--- src/rtl/mem_wb_stage.sv ---
// MEM/WB pipeline stage: 32x64 data memory, branch resolve and writeback registers.
// Optional MEMWB_ALIGN_CHECK_EN flags misaligned accesses via a sticky align_err.
module mem_wb_stage (
  input  logic        CLOCK,
  input  logic        RESET_N,
  input  logic        ex_valid,
  input  logic        ex_isZeroBranch,
  input  logic        ex_isUnconBranch,
  input  logic        ex_memRead,
  input  logic        ex_memwrite,
  input  logic        ex_regwrite,
  input  logic        ex_mem2reg,
  input  logic [63:0] ex_shifted_pc,
  input  logic        ex_alu_zero,
  input  logic [63:0] ex_alu_result,
  input  logic [63:0] ex_write_data,
  input  logic [4:0]  ex_write_reg,
  output logic        branch_taken,
  output logic [63:0] branch_target,
  output logic        wb_valid,
  output logic        wb_regwrite,
  output logic [4:0]  wb_write_reg,
  output logic [63:0] wb_write_data,
  output logic [63:0] wb_mem_data,
  output logic [63:0] wb_alu_result,
  output logic        align_err
);

  localparam int unsigned Depth = 32;

  logic [4:0]  mem_idx;
  logic [63:0] rd_word [Depth];
  logic        misalign;
  logic        mem_we;
  logic        unused_addr;

  logic        valid_q;
  logic        regwrite_q;
  logic [4:0]  write_reg_q;
  logic [63:0] mem_data_q;
  logic [63:0] alu_result_q;
  logic        mem2reg_q;

  assign mem_idx     = ex_alu_result[7:3];
  assign unused_addr = ^{ex_alu_result[63:8], ex_alu_result[2:0]};

`ifdef MEMWB_ALIGN_CHECK_EN
  logic align_q;

  assign misalign = ex_valid & (ex_memRead | ex_memwrite) & (ex_alu_result[2:0] != 3'b000);

  always_ff @(posedge CLOCK or negedge RESET_N) begin
    if (!RESET_N) begin
      align_q <= 1'b0;
    end else if (misalign) begin
      align_q <= 1'b1;
    end
  end

  assign align_err = align_q;
`else
  assign misalign  = 1'b0;
  assign align_err = 1'b0;
`endif

  // Reset level is sampled here so a store landing on an edge during reset is dropped.
  assign mem_we = RESET_N & ex_valid & ex_memwrite & ~misalign;

  // Memory words carry their power-up contents and are deliberately outside the reset domain.
  for (genvar i = 0; i < Depth; i++) begin : g_mem
    logic [63:0] word_q = 64'(i);

    always_ff @(posedge CLOCK) begin
      if (mem_we && (mem_idx == 5'(i))) begin
        word_q <= ex_write_data;
      end
    end

    assign rd_word[i] = word_q;
  end

  always_ff @(posedge CLOCK or negedge RESET_N) begin
    if (!RESET_N) begin
      valid_q      <= 1'b0;
      regwrite_q   <= 1'b0;
      write_reg_q  <= 5'd0;
      mem_data_q   <= 64'd0;
      alu_result_q <= 64'd0;
      mem2reg_q    <= 1'b0;
    end else begin
      valid_q      <= ex_valid;
      regwrite_q   <= ex_valid & ex_regwrite & (ex_write_reg != 5'd31) & ~misalign;
      write_reg_q  <= ex_write_reg;
      alu_result_q <= ex_alu_result;
      mem2reg_q    <= ex_mem2reg;
      if (ex_valid && ex_memRead) begin
        mem_data_q <= rd_word[mem_idx];
      end
    end
  end

  assign branch_taken  = ex_valid & ((ex_isZeroBranch & ex_alu_zero) | ex_isUnconBranch);
  assign branch_target = ex_shifted_pc;

  assign wb_valid      = valid_q;
  assign wb_regwrite   = regwrite_q;
  assign wb_write_reg  = write_reg_q;
  assign wb_mem_data   = mem_data_q;
  assign wb_alu_result = alu_result_q;
  assign wb_write_data = mem2reg_q ? mem_data_q : alu_result_q;

endmodule
--- config.mk ---
export PLATFORM = ihp-sg13g2
export DESIGN_NAME = mem_wb_stage
export DESIGN_NICKNAME = d
export VERILOG_FILES = /design/src/rtl/mem_wb_stage.sv
export SDC_FILE = /design/constraint.sdc
export NUM_CORES = 2
export LEC_CHECK = 0
export BUFFER_PORTS_ARGS = -buffer_cell sg13g2_buf_2
export CORE_MARGIN = 20
export CORE_UTILIZATION = 25
export CTS_CLUSTER_DIAMETER = 30
export DETAILED_ROUTE_END_ITERATION = 10
export MAX_ROUTING_LAYER = Metal4
export PLACE_DENSITY = 0.41
export SETUP_SLACK_MARGIN = 0.1
export SLEW_MARGIN = 40
export SYNTH_ARGS = -nofsm -noshare
export SYNTH_HDL_FRONTEND = slang
export SYNTH_SLANG_ARGS = --single-unit
--- constraint.sdc ---
create_clock -name CLOCK -period 1.2 [get_ports CLOCK]
set_input_delay 0.06 -clock CLOCK [delete_from_list [all_inputs] [get_ports CLOCK]]
set_output_delay 0.06 -clock CLOCK [all_outputs]
set_load 0.03 [all_outputs]
After elaboration in Yosys (flattened, before gate mapping)
Index checks and enable logic that the tools add are counted.
Operators by class
  order comparisons: 1
  mux-type cells: 4
  bitwise operators: 8
  reductions and logical operators: 34
  eq/ne operators: 32
Operator list (number)
  $bmux W64 S5: 1
  $mux W64: 3
  $eq A5 B5 Y1 const B: 16
  $eq A5 B4 Y1 const B: 8
  $logic_and A1 B1 Y1: 33
  $eq A5 B3 Y1 const B: 4
  $eq A5 B2 Y1 const B: 2
  $and A1 B1 Y1: 6
  $ge A6 B6 Y1 const B: 1
  $not A5 Y6: 1
  $eq A5 B1 Y1 const B: 1
  $logic_not A5 Y1: 1
  $ne A5 B5 Y1 const B: 1
  $or A1 B1 Y1: 1
Storage, ports and cells
  register bits after elaboration: 2184
  word-level logic and storage cells: 117
  output and inout port bits: 265
  input port bits: 207

Depth between registers and ports, before layout
  word-level depth: 4
  depth in mapped cells: 10
  gate-level depth less buffers: 5

Least setup slack after synthesis
OpenSTA, ideal clock, no wires.
  path kind: input -> register
  start: in ex_alu_result[3]
  end: reg mem_data_q[49], in the netlist wb_mem_data[49]
  setup slack: 0.011 ns
  data required time: 1.083 ns
  path buffers: 3
  library setup time: 0.117 ns
  arrival: 1.072 ns
  cell stages on the path: 8
  cell sequence: buf_4 buf_4 buf_2 mux4_1 mux2_1 nand2_1 nand4_1 and3_1
Between the ends
  word-level cells in the longest chain between the ends: 4
Ends and longest elaborated chain
  from (decl): line 15  | input logic [63:0] ex_alu_result,
  $not A5 Y6 (not written as such): line 97  | mem_data_q <= rd_word[mem_idx];
  $bmux W64 S5: line 97
  $mux W64 (not written as such) (2 in series): line 97
  to (signal assigned): line 97
  to (decl): line 40  | logic [63:0] mem_data_q;
No other way between the ends. The select of a mux whose other input is x is not followed.
A chain may end at the register's enable or synchronous reset.

Worst setup path after layout
  start: reg mem2reg_q
  end: out wb_write_data[53]
Between the ends
  word-level cells in the longest chain between the ends: 1
Ends and longest elaborated chain
  from (decl): line 42  | logic mem2reg_q;
  from (signal assigned): line 95  | mem2reg_q <= ex_mem2reg;
  $mux W64: line 110  | assign wb_write_data = mem2reg_q ? mem_data_q : alu_result_q;
  to (decl): line 23  | output logic [63:0] wb_write_data,
No other way between the ends.

==> impl_metrics.toml <==
[run_status]
outcome = "finished with violations"
violations = "max-fanout violations, negative setup slack"

[power]
p_per_area_mw_per_mm2 = 1076
clkPwrFrac = 0.583
switching_power_mw = 50.20
power_frac_seq = 0.368
ir_drop_uv = 37400
finalPower_mw = 296.4
p_leak_nw = 31490
swShare = 0.1694
p_int_mw = 246.2
p_comb_frac = 0.049

[worst_setup_path]
cp-end-kind = "output pin"
start_kind = "flop"
path_cells = "buf_16, buf_2, buf_16, buf_16, buf_4, mux2_1, buf_2"
cp.required_ps = 1140
cp.arrival_ps = 1490
critPathBufInv = 6
critPathMaxStageDelay_ps = 190
cp_common_cell = "buf_16"
crit_fanout = 4
setup.worst_path.class = "reg2out"
path_delay_family = "buffers and inverters"
crit_slowest_cell = "dfrbpq_2"

[layout]
final_nets = 11199
largest_reg_flops = 2048
most-common-layout-cells = "mux2_1 (2622), dfrbpq_1 (2049), tiehi (2048)"
area_growth_pct = 49.71
fillers = 43206
top_register = "g_mem.word_q"
final_common_cell = "mux2_1"
layout-drive-gt1-share = 0.2361

[yosys]
avgSynthCellArea_um2 = 27.74
postSynthCellCount = 6637
synth_seq_cells = 2184
yosysSeqAreaShare = 0.5812
netlist_area_mm2 = 0.1841
ys_types = 30
synth.yosys.warnings = 1
ys_dominant_reg_cell = "dfrbpq_1"

[global_route]
grt_usage = 0.1080
grt_first_pass_wirelength_um = 689300
overflow = 0
grt_pass1_vias = 72976
grt_max_degree = 17
antenna_found_initial = 16

[placement]
post-dp-hpwl_um = 361100
io_buffer_count = 342
gp_congestion = 0.5724

[routing]
metal2Wirelength_um = 264300
drt_iter0_markers = 2224
wl_metal4_um = 3395
num_vias = 64086
routedWlPerCell_um = 42.89
drt_pre_antenna_iters = 4
antenna_left = 0
drc = 0
drt-vias-per-instance = 5.532
dr_wl_metal3_um = 229200
wl_um = 496900
routed.top_layer = "Metal4"

[cts]
clock-sinks = 2184
root_buffer = "buf_16"
clk_path_buf_depth = 5
insertion_delay_ps = 580
clkTransAtPathRegs_ps = 20
numCtsBuffers = 1011
cts_tree = "built"
cts_max_level = 7

[worst_hold_path]
hold_path.class = "in2reg"

[timing]
layout_setup_ws_ps = -350.5
max-slew-margin-rel = 0.8630
finalClockSkew_ps = 32.79
fmax_mhz = 645.0
grt_setup_unrepaired = "true"
tightest_slew_ps = 343.5
finalMaxSlewViolations = 0
whs_ps = 116.7
hold_violations = 0
fin_crit_ps = 1550
setup_violations = 75
finalCritPeriodShare = 1.292
fin_setup_tns_ps = -17220
drv_fanout = 4

[floorplanning]
die_area_mm2 = 0.8066
rows = 226
initial_core_util = 0.2512
die_width_um = 898.1
ios = 472
dieHeight_um = 898.1
fp.coreArea_mm2 = 0.7328
nWellTaps = 0

[run]
drv_cap = 0
-- synth_stat cells (all sizes together) (2+ instances only) --
cell type,n,share of area
and2,6,0.00030
nand2b,75,0.0037
nor2b,3,0.00015
buf,799,0.055
a21oi,2,0.000099
mux4,320,0.066
mux2,2624,0.26
a22oi,192,0.011
and3,48,0.0033
nor3,26,0.0016
nand2,128,0.0051
and4,35,0.0028
nand4,94,0.0056
or2,47,0.0023
nor2,46,0.0023
or3,3,0.00021
dfrbpq,2184,0.58
-- logic make-up after synthesis --
family,Yosys count,synth area share
simple gates,513,0.02746
buf+inv,800,0.05495
flops,2184,0.5812
compound gates,194,0.01141
other cells,2,0.00007885
mux,2944,0.3249
-- final timing paths --
check                                startpoint                    to  slack (ps)  cells past startpoint
min                            ex_alu_result[5]  g_mem[20].word_q[49]         120                      6
min reg2reg                g_mem[10].word_q[20]  g_mem[10].word_q[20]         310                      1
max                                   mem2reg_q     wb_write_data[53]        -350                      7
max reg2reg                g_mem[15].word_q[60]       wb_mem_data[60]         120                      6
min in group asynchronous               RESET_N       wb_mem_data[55]         140                      3
max in group asynchronous               RESET_N       wb_mem_data[20]         130                      6
-- power by group through the flow --
stage	sequential, mW	clock, mW	combinational (mW)
after floorplan	109	0	8.87
after global placement	109	0	13.0
after detailed placement	110	0	13.0
after CTS	109	174	14.5
after global routing	110	178	15.7
final	109	173	14.5
-- through the flow --
stage	std cells	worst slack (ps)	util	instance area, um^2
finish	11585	-350.5	0.3761	275600
global route	11584	-787.6	0.3761	275600
CTS	11549	-748.3	0.3746	274500
detailed placement	9656	-956.3	0.2936	215200
global placement	9653	-951.6	0.2936	215200
floorplan	8684	67.34	-	199800
-- layer usage --
metal / vias up / global-route usage
Metal1: 33852 / -
Metal2: 29868 / 0.1837
Metal3: 366 / 0.1340
Metal4: 0 / 0.0003905
Metal5: - / -
-- worst register-to-register path, stage delays in order (launching register included) --
cell and delay (ps):
dfrbpq_1 180, mux4_1 210, mux2_1 150, nand2_2 60, nand4_1 170, buf_2 130, and3_1 70
-- area by class of cell --
cell class	instances	area (um^2)	area share
multi-input cells	3651	67020	0.2432
flip-flops and latches	2184	107200	0.3891
tie cells	2049	14870	0.05396
repair buffers	2094	34540	0.1253
clock inverters	510	3184	0.01155
clock buffers	1089	48700	0.1767
diodes	7	38.10	0.0001383
inverters	1	5.443	0.00001975
-- repair_timing --
item                                   4_1_cts  5_1_grt
setup endpoints to repair                  914     1656
hold buffers                               271        1
endpoints found under the hold margin     2134        1
gates resized for setup                    461      104
setup buffers                               23       30
gates cloned                                 0        0
pin swaps                                   11       33
No activity file was read; power rests on OpenSTA's default activity.
